==> config.mk <==
export PLATFORM = asap7
export DESIGN_NAME = fetch_unit
export DESIGN_NICKNAME = d
export VERILOG_FILES = /design/src/rtl/fetch_unit.sv
export SDC_FILE = /design/constraint.sdc
export NUM_CORES = 1
export LEC_CHECK = 0
export BUFFER_PORTS_ARGS = -buffer_cell BUFx4_ASAP7_75t_R
export CAP_MARGIN = 20
export CORE_ASPECT_RATIO = 0.5
export CORE_MARGIN = 1
export CORE_UTILIZATION = 32
export CORNER = WC
export DETAILED_ROUTE_END_ITERATION = 16
export PLACE_DENSITY = 0.51
export SLEW_MARGIN = 0
export SYNTH_ARGS = -nofsm -noshare
export SYNTH_HDL_FRONTEND = slang
export SYNTH_SLANG_ARGS = --single-unit
export TNS_END_PERCENT = 30
==> constraint.sdc <==
# times in ps, capacitances in fF
create_clock -name clock -period 550 [get_ports clock]
set_input_delay 55 -clock clock [delete_from_list [all_inputs] [get_ports clock]]
set_output_delay 55 -clock clock [all_outputs]
set_load 1 [all_outputs]
==> src/rtl/fetch_unit.sv <==
// Instruction-fetch front end: owns the PC, issues reads to a 1-cycle-latency ROM
// and buffers returned words with their PCs in a small prefetch FIFO for decode.
module fetch_unit #(
  parameter int                    ADDR_WIDTH = 32,
  parameter int                    INST_WIDTH = 32,
  parameter logic [ADDR_WIDTH-1:0] RESET_PC   = 'h0040_0000,
  parameter int                    DEPTH      = 4,
  parameter int                    PC_STEP    = 4
) (
  input  logic                         clock,
  input  logic                         reset,
  input  logic                         fetch_en,
  input  logic                         redirect_valid,
  input  logic [ADDR_WIDTH-1:0]        redirect_pc,
  output logic                         rom_req,
  output logic [ADDR_WIDTH-1:0]        rom_addr,
  input  logic [INST_WIDTH-1:0]        rom_data,
  output logic                         inst_valid,
  input  logic                         inst_ready,
  output logic [INST_WIDTH-1:0]        inst_data,
  output logic [ADDR_WIDTH-1:0]        inst_pc,
  output logic [$clog2(DEPTH+1)-1:0]   occupancy
);

  localparam int                PTR_W   = $clog2(DEPTH);
  localparam int                CNT_W   = $clog2(DEPTH+1);
  localparam logic [CNT_W:0]    DEPTH_C = (CNT_W+1)'(DEPTH);

  logic [ADDR_WIDTH-1:0] fetchPc_q, fetchPc_d;
  logic [ADDR_WIDTH-1:0] issuedPc_q, issuedPc_d;
  logic                  inflight_q, inflight_d;
  logic [PTR_W-1:0]      rdPtr_q, rdPtr_d;
  logic [PTR_W-1:0]      wrPtr_q, wrPtr_d;
  logic [CNT_W-1:0]      count_q, count_d;
  logic [INST_WIDTH-1:0] memData_q [DEPTH];
  logic [ADDR_WIDTH-1:0] memPc_q   [DEPTH];

  logic                  pop;
  logic                  push;
  logic [CNT_W:0]        pending;

  assign inst_valid = (count_q != '0);
  assign inst_data  = inst_valid ? memData_q[rdPtr_q] : '0;
  assign inst_pc    = inst_valid ? memPc_q[rdPtr_q]   : '0;
  assign occupancy  = count_q;
  assign rom_addr   = fetchPc_q;

  // A request may only issue if its response is guaranteed a free slot, counting
  // the in-flight word and any pop happening this cycle; a redirect kills responses.
  always_comb begin
    pop     = inst_valid & inst_ready;
    push    = inflight_q & ~redirect_valid;
    pending = {1'b0, count_q} + (CNT_W+1)'(inflight_q) - (CNT_W+1)'(pop);
    rom_req = fetch_en & ~redirect_valid & ~reset & (pending < DEPTH_C);

    fetchPc_d  = fetchPc_q;
    issuedPc_d = issuedPc_q;
    inflight_d = rom_req;
    rdPtr_d    = rdPtr_q;
    wrPtr_d    = wrPtr_q;
    count_d    = count_q;

    if (redirect_valid) begin
      fetchPc_d = redirect_pc;
      rdPtr_d   = '0;
      wrPtr_d   = '0;
      count_d   = '0;
    end else begin
      if (rom_req) begin
        fetchPc_d  = fetchPc_q + ADDR_WIDTH'(PC_STEP);
        issuedPc_d = fetchPc_q;
      end
      if (push) wrPtr_d = wrPtr_q + PTR_W'(1);
      if (pop)  rdPtr_d = rdPtr_q + PTR_W'(1);
      count_d = count_q + CNT_W'(push) - CNT_W'(pop);
    end
  end

  always_ff @(posedge clock) begin
    if (reset) begin
      fetchPc_q  <= RESET_PC;
      issuedPc_q <= '0;
      inflight_q <= 1'b0;
      rdPtr_q    <= '0;
      wrPtr_q    <= '0;
      count_q    <= '0;
      for (int i = 0; i < DEPTH; i++) begin
        memData_q[i] <= '0;
        memPc_q[i]   <= '0;
      end
    end else begin
      fetchPc_q  <= fetchPc_d;
      issuedPc_q <= issuedPc_d;
      inflight_q <= inflight_d;
      rdPtr_q    <= rdPtr_d;
      wrPtr_q    <= wrPtr_d;
      count_q    <= count_d;
      if (push) begin
        memData_q[wrPtr_q] <= rom_data;
        memPc_q[wrPtr_q]   <= issuedPc_q;
      end
    end
  end

endmodule
======== After elaboration in Yosys (flattened, before gate mapping) ========
Memories as Yosys holds them, arrays and structs flattened. A register that Yosys moved wholly into a read port is not among the register bits.
Index checks and enable logic that the tools add are counted.
word-level totals
  bits in registers ....................... 72
  latch bits .............................. 0
  RAM bits ................................ 256
  bits in read-only memories .............. 0
  output and inout port bits .............. 101
  logic and storage cells ................. 48
  memories ................................ 2
memories
  name       words  width  rd ports  clocked after memory_dff  write ports  line  text
  memData_q  4      32     1         1                         4            35    logic [INST_WIDTH-1:0] memData_q [DEPTH];
  memPc_q    4      32     1         1                         4            36    logic [ADDR_WIDTH-1:0] memPc_q [DEPTH];
cells by class
  add/sub/neg operators ................... 7
  multipliers ............................. 0
  div/mod/pow operators ................... 0
  magnitude comparators ................... 1
  equality and inequality tests ........... 0
  shift operators ......................... 0
  mux-type cells .......................... 19
  bitwise logic cells ..................... 7
  reduce and logical (&&, ||, !) cells .... 6
operator list
  cell                     count
  $mux W32                 6
  $reduce_or A32 Y1        2
  $add A32 B3 Y32 const B  1
  $mux W2                  6
  $mux W1                  7
  $and A1 B1 Y1            5
  $add A2 B1 Y2 const B    2
  $add A3 B1 Y4            1
  $lt A4 B3 Y1 const B     1
  $sub A4 B1 Y4            1
  $add A3 B1 Y3            1
  $reduce_bool A3 Y1       1
  $sub A3 B1 Y3            1
  $not A1 Y1               2
  $reduce_and A2 Y1        1
  $reduce_bool A2 Y1       1
  $reduce_or A2 Y1         1

======== Longest topological paths before layout ========
Gate-level depths: netlist of the first run.
  depth in word-level cells ............... 7
  depth in mapped cells ................... 10
  depth with buffers taken out ............ 8

======== Worst setup path before layout of the first run ========
Ideal clock, no wire load.
  path type ............................... reg2reg
  from .................................... reg count_q[1], in the netlist occupancy[1]
  to ...................................... reg count_q[2], in the netlist occupancy[2]
  data arrival time ....................... 456.0 ps
  slack ................................... 65.9 ps
  cell stages (with the launch flop) ...... 9
  buffers on the path ..................... 1
  cells stage by stage .................... DFFHQNx1 NAND3x1 BUFx2 AND3x1 INVx1 FAx1 XNOR2x2 XNOR2x2 AND2x2
between the ends
  longest elaborated chain between the ends .. 3
RTL lines
  element                                                line  text
  from (decl)                                            34    logic [CNT_W-1:0] count_q, count_d;
  from (signal assigned)                                 97    count_q <= count_d;
  branches (longest 2 deep; another with $add A3 B1 Y3)  -
  $sub A3 B1 Y3 *                                        75    count_d = count_q + CNT_W'(push) - CNT_W'(pop);
Every way passes the cells marked *.
A chain may end at the register's enable or synchronous reset.

==> results.ini, run 1 <==
[status]
status = completed

[detailed_routing]
wire_per_inst_um = 2.77
dr.pass1.iters = 4
dr.first_iter.drc_count = 311
vias = 16800
drc = 0
drtAntennaViolNets = 0
wl_um = 5940
routed_via_density = 7.85

[synth]
synthAdderAreaFrac_pct = 0.0880
synth_fp_nets = 1878
synth_compound_area_share_pct = 30.9
synth_seq_cells = 330
synth_comb_area_leader = compound AO/OA/AOI/OAI gates
synth-simple-area-share_pct = 16.4
synth_area_sq_um = 232
avgSynthCellArea_sq_um = 0.128
ys_seq_area_share_pct = 41.5
synth_cells = 1808
yosysWarnings = 1
ys.flop_type = DFFHQNx1
async_flop_share_pct = 0
synth-xor-area-share_pct = 1.19
yosysUniqueCellTypes = 34

[final_layout]
layout_commonest_cell = DFFHQNx1
area_growth_pct = 13.0
fill_cells = 3430
seqCellArea_sq_um = 96.3
antenna_cells = 0
multi_input_area_sq_um = 113
stdcell_count = 2143
drive_above_1_share_pct = 37.8
final_cell_mix = DFFHQNx1 (328), OAI21x1 (193), OA21x2 (177)
fin_nets = 2024

[pwr]
p_sw_uw = 268
swShare_pct = 23.4
p_seq_share_pct = 51.5
power.clock.fraction_pct = 39.8
vdd_drop_max_uv = 2060
p_comb_share_pct = 8.7
total_power_mw = 1.14
p_per_area_mw_per_mm2 = 4360
p_int_uw = 871
p_leak_nw = 4040

[timing]
postLayoutSetupSlackWorst_ps = 4.01
rsz0062_at_grt = yes
hold_viol = 0
finalCriticalPeriod_ps = 546
fmax_mhz = 1830
maxSlewHeadroom_pct = 20.7
slew_violations = 0
finalSetupViolCount = 0
worst_pin_slew_ps = 254
finClkSkew_ps = 13.2
period_share_pct = 99.3

[min_path]
worstHoldStart = rom_data[13]
hold_class = input pin to flip-flop

[cts]
numCtsBuffers = 19
clkLatencyLatePin_ps = 130
cts_tree = done
cts.sinks = 330
htree_levels = 1
clockRootBuffer = BUFx8
cts.clk_slew.worst_paths_ps = 25
clockBufferDepth = 3

[floorplan]
die_y_um = 21.0
dieArea_sq_um = 843
ios = 170
start_util_pct = 32.3
coreArea_sq_um = 719
die_w_um = 40.1
std_cell_rows = 70

[global_route]
grt_use_total_pct = 8.15
grt-ovfl-total = 0
grt_max_degree = 76
grt_pass1_vias = 15000
grt_pass1_wl_um = 8660

[worst_setup_path]
critPathSlowestCell = DFFHQNx3
arrival_ps = 491
required_ps = 495
end_kind = output port
worstSetupStartpointType = flip-flop
worst-r2r-cell-count = 6
rrSetupSlack_ps = 62
cp_max_fo = 49
r2r_end = rom_addr[26]
timing.rr.start = occupancy[0]
endpoint = inst_pc[3]
max_stage_delay_ps = 113
crit_chain = BUFx12f -> BUFx12f -> OA211x2 -> OA21x2 -> BUFx4
cp_common_cell = BUFx12f
path_class = flip-flop to output port

[place]
pre_cts_slack_ps = 60.6
place_inst = 1999
dp_hpwl_um = 3580
place_congestion = 0.556
numPortBuffers = 169

[run]
maxCapViolations = 0

state kept, by name, summed over array words and instances (netlist names), named ones only:
name and cells:
issuedPc_q 32, wrPtr_q 2, inflight_q 1, memData_q 128, rdPtr_q 2, occupancy 3, rom_addr 32, memPc_q 128
worst max-delay path, delay by kind of cell, from the launching register on:
kind | cells | cell delay [ps]
AOI/OAI and AO/OA | 2 | 104
buffers and inverters | 3 | 125
DFF | 1 | 113
per-stage QoR:
stage | instance area [sq um] | utilization [%] | hold WS [ps] | setup TNS (ps)
floorplan | 232 | - | 64.6 | 0
global placement | 244 | 33.9 | 75.3 | 0
detailed placement | 244 | 33.9 | 76.5 | 0
CTS | 260 | 36.3 | 0.172 | -0.905
global route | 262 | 36.5 | 0.285 | -270
finish | 262 | 36.5 | 5.47 | 0
cells by family (layout without fill, tap and decap cells):
kind of cell	after synthesis	in the layout
buffers and inverters	380	539
flip-flops	330	330
AO/OA/AOI/OAI	652	652
AND/OR/NAND/NOR	428	428
adder cells (fa/ha/maj)	1	1
XOR/XNOR	17	17
metal layers:
| metal | vias to the layer above | track usage, % | part of all wire, % | wire length, um |
|---|---|---|---|---|
| M2 | 9556 | 19.8 | 43 | 2540 |
| M4 | 173 | 1.36 | 5.1 | 304 |
| M3 | 639 | 17.0 | 49 | 2920 |
| M6 | 0 | 0 | 0 | 0 |
| M7 | - | 0 | 0 | 0 |
| M1 | 6456 | - | - | - |
| M5 | 0 | 1.24 | 2.8 | 165 |
power by group through the flow:
stage / Combinational, mW / Clock [mW] / Sequential [mW]
final: 0.0993 / 0.455 / 0.589
after floorplan: 0.0633 / 0 / 0.605
after CTS: 0.0986 / 0.460 / 0.589
after global routing: 0.104 / 0.478 / 0.589
after global placement: 0.0890 / 0 / 0.608
after detailed placement: 0.0892 / 0 / 0.608
Yosys cell counts (17+ instances only):
cell type,n,area (sq um)
BUFx2,193,14.1
NOR2x1,28,2.45
AND3x1,46,4.02
OR3x1,150,13.1
OR4x1,17,1.74
DFFHQNx1,330,96.2
OA211x2,164,19.1
NAND2x1,160,14.0
OA21x2,177,18.1
OAI21x1,193,22.5
INVx1,177,7.74
AO21x1,80,7.00
timing repair:
action / in CTS / in global routing
hold buffers: 89 / 16
endpoints found under the setup margin: 66 / 63
setup buffers: 3 / 0
endpoints found under the hold margin: 163 / 33
cloned: 1 / 1
pin swaps: 5 / 32
gates resized for setup: 36 / 7
how the worst min path moves through the flow:
stage | endpoint | slack [ps] | cells after the start
final | memData_q[0][13] | 5 | 3
after global routing | memData_q[2][11] | 0.3 | 3
after CTS | rom_addr[23] | 0.2 | 3
after detailed placement | memPc_q[3][5] | 76 | 1
after global placement | memPc_q[3][15] | 75 | 1
after floorplan | rom_addr[12] | 65 | 2
final cells by class:
class | instances | share of cell area, %
Multi-Input combinational cell | 1098 | 43.0
Sequential cell | 330 | 36.7
Timing Repair Buffer | 327 | 12.0
Clock buffer | 28 | 3.08
Inverter | 178 | 3.01
Tap cell | 176 | 1.96
Clock inverter | 6 | 0.211
(Power assumes the default switching activity.)
==> inputs of run 2 (changes only) <==
Settings changed: MAX_ROUTING_LAYER from default to M5.
==> results.ini, run 2 (synthesized netlist as in run 1, its figures left out) <==
[worst_setup_path]
path_class = flip-flop to output port
critPathSlowestCell = DFFHQNx3
critical_path_buf_inv_count = 3
max_stage_delay_ps = 128
arrival_ps = 493
cp_max_fo = 32
worstSetupStartpointType = flip-flop
required_ps = 495
crit_chain = BUFx12f -> BUFx12f -> OA211x2 -> OA21x2 -> BUFx4
path_delay_family = flip-flops
cp_common_cell = BUFx12f
end_kind = output port

[final_layout]
reg_top3 = memData_q x128, memPc_q x128
design_area_sq_um = 260
final_util_pct = 36.2
stdcell_count = 2123
area_growth_pct = 12.1
layout_commonest_cell = DFFHQNx1
antenna_cells = 0
drive_above_1_share_pct = 37.3
final_cell_mix = DFFHQNx1 (327), OAI21x1 (193), OA21x2 (177)
fin_nets = 2007

[place]
place_congestion = 0.593
numPortBuffers = 169
dp_hpwl_um = 3580
placed_area_sq_um = 244
place_inst = 2001
pre_cts_slack_ps = 62.3

[run]
maxCapViolations = 0

[cts]
cts.clk_slew.worst_paths_ps = 26
cts.sinks = 330
numCtsBuffers = 19
clkLatencyLatePin_ps = 126
htree_levels = 1
clockBufferDepth = 3
clockRootBuffer = BUFx8
cts_tree = done

[pwr]
power.clock.fraction_pct = 37.2
vdd_drop_max_uv = 1960
p_int_uw = 831
p_sw_uw = 258
p_comb_share_pct = 9.0
p_per_area_mw_per_mm2 = 4210
p_seq_share_pct = 53.8
p_leak_nw = 4000
swShare_pct = 23.6
total_power_mw = 1.09

[timing]
finalCriticalPeriod_ps = 548
worst_pin_slew_ps = 261
fin_setup_tns_ps = 0
finalSetupViolCount = 0
maxSlewHeadroom_pct = 18.4
fmax_mhz = 1820
hold_viol = 0
postLayoutSetupSlackWorst_ps = 1.74
finClkSkew_ps = 12.7
hold_ws_ps = 5.80
period_share_pct = 99.7
slew_violations = 0
rsz0062_at_grt = yes

[detailed_routing]
dr.pass1.iters = 4
drc = 0
wire_per_inst_um = 2.75
dr.first_iter.drc_count = 381
wl_um = 5850
vias = 16700
routed_via_density = 7.87
drtAntennaViolNets = 0

[floorplan]
std_cell_rows = 70
die_y_um = 21.0
start_util_pct = 32.3
coreArea_sq_um = 719
dieArea_sq_um = 843
ios = 170
die_w_um = 40.1

[status]
status = completed

[global_route]
grt_use_total_pct = 10.4
grt_pass1_vias = 14900
grt-ovfl-total = 0
grt_max_degree = 72
grt_pass1_wl_um = 8600

[min_path]
hold_class = input pin to flip-flop

run 2: changes by cell type in the layout (fill, tap and decap cells not counted), moves of 3 or more:
cell	before	now
BUFx4	168	160
BUFx12f	2	5
BUFx6f	9	6
BUFx24	3	0
BUFx10	8	5
BUFx2	128	110
BUFx3	7	10
BUFx4f	0	14
INVx3	6	2
run 2: metal layers:
metal / global-route usage [%] / vias to the layer above / wire, um
M1: - / 6415 / -
M2: 19.4 / 9462 / 2570
M3: 16.7 / 637 / 2820
M4: 1.33 / 188 / 277
M5: 1.31 / 0 / 177
M6: - / 0 / 0
M7: - / - / 0
run 2: path summary, 6_finish.rpt:
| check | startpoint | endpoint | slack, ps | depth (start not counted) |
|---|---|---|---|---|
| worst max-delay path | flip-flop | inst_pc[20] | 2 | 5 |
| worst min-delay path | rom_data[8] | memData_q[2][8] | 6 | 3 |
| worst max register to register | occupancy[0] | rom_addr[26] | 47 | 6 |
| worst min register to register | memPc_q[3][21] | memPc_q[3][21] | 76 | 1 |
run 2: tightest hold or removal path, stage by stage:
cell and delay, ps:
BUFx2 23, BUFx4 41, OA21x2 36
run 2: power by group through the flow:
stage / Sequential, mW / Combinational [mW] / Clock [mW]
final: 0.589 / 0.0981 / 0.407
after global routing: 0.589 / 0.103 / 0.429
after CTS: 0.589 / 0.0973 / 0.414
after detailed placement: 0.608 / 0.0896 / 0
after global placement: 0.608 / 0.0894 / 0
after floorplan: 0.605 / 0.0633 / 0
run 2: timing repair:
item                       CTS  global route
pin swaps                    0            42
gates cloned                 0             1
hold endpoints to repair   156            22
setup endpoints to repair   65            64
resized for setup           23            26
setup buffers                2             2
hold buffers                74            12
run 2: layout make-up:
type	instances	area (sq um)
Multi-Input combinational cell	1098	113
Clock buffer	30	7.12
Fill cell	3489	459
Inverter	178	7.86
Clock inverter	1	0.219
Timing Repair Buffer	310	30.3
Tap cell	176	5.13
Sequential cell	330	96.3
==> inputs of run 3 (changes only) <==
Settings changed: CORE_UTILIZATION 32 to 29, PLACE_DENSITY 0.51 to 0.48.
==> results.ini, run 3 (synthesized netlist as in run 1, its figures left out) <==
[final_layout]
final_util_pct = 34.0
stdcell_count = 2163
reg_top3 = memData_q x128, memPc_q x128
area_growth_pct = 15.4
layout_commonest_cell = DFFHQNx1
fin_nets = 2038
design_area_sq_um = 268
antenna_cells = 0
final_cell_mix = DFFHQNx1 (327), OAI21x1 (193), OA21x2 (177)
fill_cells = 3748
drive_above_1_share_pct = 38.3

[pwr]
p_seq_share_pct = 52.8
p_comb_share_pct = 8.7
power.clock.fraction_pct = 38.5
p_int_uw = 849
swShare_pct = 23.6
p_leak_nw = 4270
p_sw_uw = 263
p_per_area_mw_per_mm2 = 4170
vdd_drop_max_uv = 1910

[timing]
fmax_mhz = 1840
slew_violations = 0
period_share_pct = 98.9
worst_pin_slew_ps = 257
finalCriticalPeriod_ps = 544
finalSetupViolCount = 0
hold_viol = 0
hold_ws_ps = 3.98
finClkSkew_ps = 12.1
rsz0062_at_grt = yes
maxSlewHeadroom_pct = 19.8

[detailed_routing]
wl_um = 6220
wl_m2_um = 2740
vias = 16800
wire_per_inst_um = 2.88
dr.pass1.iters = 4
routed_via_density = 7.78
m3_length_um = 3000
drc = 0
dr.first_iter.drc_count = 382
wl_m4_um = 291
drtAntennaViolNets = 0

[run]
maxCapViolations = 0

[cts]
htree_levels = 1
clockBufferDepth = 3
clockRootBuffer = BUFx8
cts.clk_slew.worst_paths_ps = 29
numCtsBuffers = 19
cts.sinks = 330
clkLatencyLatePin_ps = 127
cts_tree = done

[floorplan]
start_util_pct = 29.4
std_cell_rows = 73
dieArea_sq_um = 923
coreArea_sq_um = 788
ios = 170
die_w_um = 42.0
die_y_um = 22.0

[place]
place_congestion = 0.618
dp_hpwl_um = 3860
numPortBuffers = 169
place_inst = 2022
placed_area_sq_um = 246

[worst_setup_path]
max_stage_delay_ps = 114
end_kind = output port
crit_chain = BUFx6f -> BUFx12f -> BUFx12f -> OA211x2 -> OA21x2 -> BUFx4
path_class = flip-flop to output port
worst-r2r-cell-count = 6
arrival_ps = 489
critPathSlowestCell = DFFHQNx3
required_ps = 495
cp_common_cell = BUFx12f
worstSetupStartpointType = flip-flop
cp_max_fo = 9

[global_route]
grt_use_total_pct = 10.0
grt-ovfl-total = 0
grt_pass1_wl_um = 8920
grt_use_m4_pct = 1.46
globalRoutem2Util_pct = 18.4
gr-usage-m3_pct = 16.1
grt_max_degree = 66
grt-busiest-layer = M2
grt_pass1_vias = 15000

[min_path]
min_path_cells = 3
hold_class = input pin to flip-flop

[status]
status = completed

## run 3: path summary, 6_finish.rpt
path / slack [ps] / start / to
max: 6 / flip-flop / inst_data[14]
min: 4 / rom_data[30] / memData_q[2][30]
max reg2reg: 73 / rom_addr[5] / rom_addr[25]
min reg2reg: 76 / memPc_q[3][8] / memPc_q[3][8]
## run 3: layout make-up
class / instances / area, sq um / area share, %
multi-input cells: 1098 / 113 / 42.2
flip-flops and latches: 330 / 96.3 / 36.0
repair buffers: 340 / 37.1 / 13.9
inverters: 178 / 7.92 / 2.96
clock buffers: 29 / 7.60 / 2.84
well taps: 183 / 5.34 / 1.99
clock inverters: 4 / 0.335 / 0.125
repair inverters: 1 / 0.0875 / 0.0327
## run 3: worst max-delay path, delay by kind of cell (launching register included)
kind	cells	cell delay (ps)
AOI/OAI and AO/OA	2	90
buffers and inverters	4	150
DFF	1	114
## run 3: timing repair
action / CTS / global route
setup buffers: 7 / 2
gates cloned: 1 / 14
hold endpoints to repair: 155 / 27
hold buffers: 68 / 16
setup endpoints to repair: 65 / 65
gates resized for setup: 38 / 105
pin swaps: 0 / 47
## run 3: metrics by stage
step,total power [mW],worst slack (ps),setup TNS (ps)
after floorplan,0.668,65.9,0
after global placement,0.698,59.1,0
after detailed placement,0.698,61.1,0
after CTS,1.12,-5.35,-80.4
after global routing,1.14,-24.8,-550
final,1.12,6.30,0
## run 3: power groups by stage
stage	clock network, mW	logic [mW]	registers (mW)
after detailed placement	0	0.0897	0.608
final	0.429	0.0976	0.589
after floorplan	0	0.0633	0.605
after CTS	0.436	0.0969	0.590
after global routing	0.452	0.103	0.590
after global placement	0	0.0895	0.609
## run 3: layer usage
metal / vias to the layer above / part of all wire (%)
M7: - / 0
M6: 0 / 0
M5: 0 / 3.0
M4: 193 / 4.7
M3: 621 / 48
M2: 9536 / 44
M1: 6483 / -
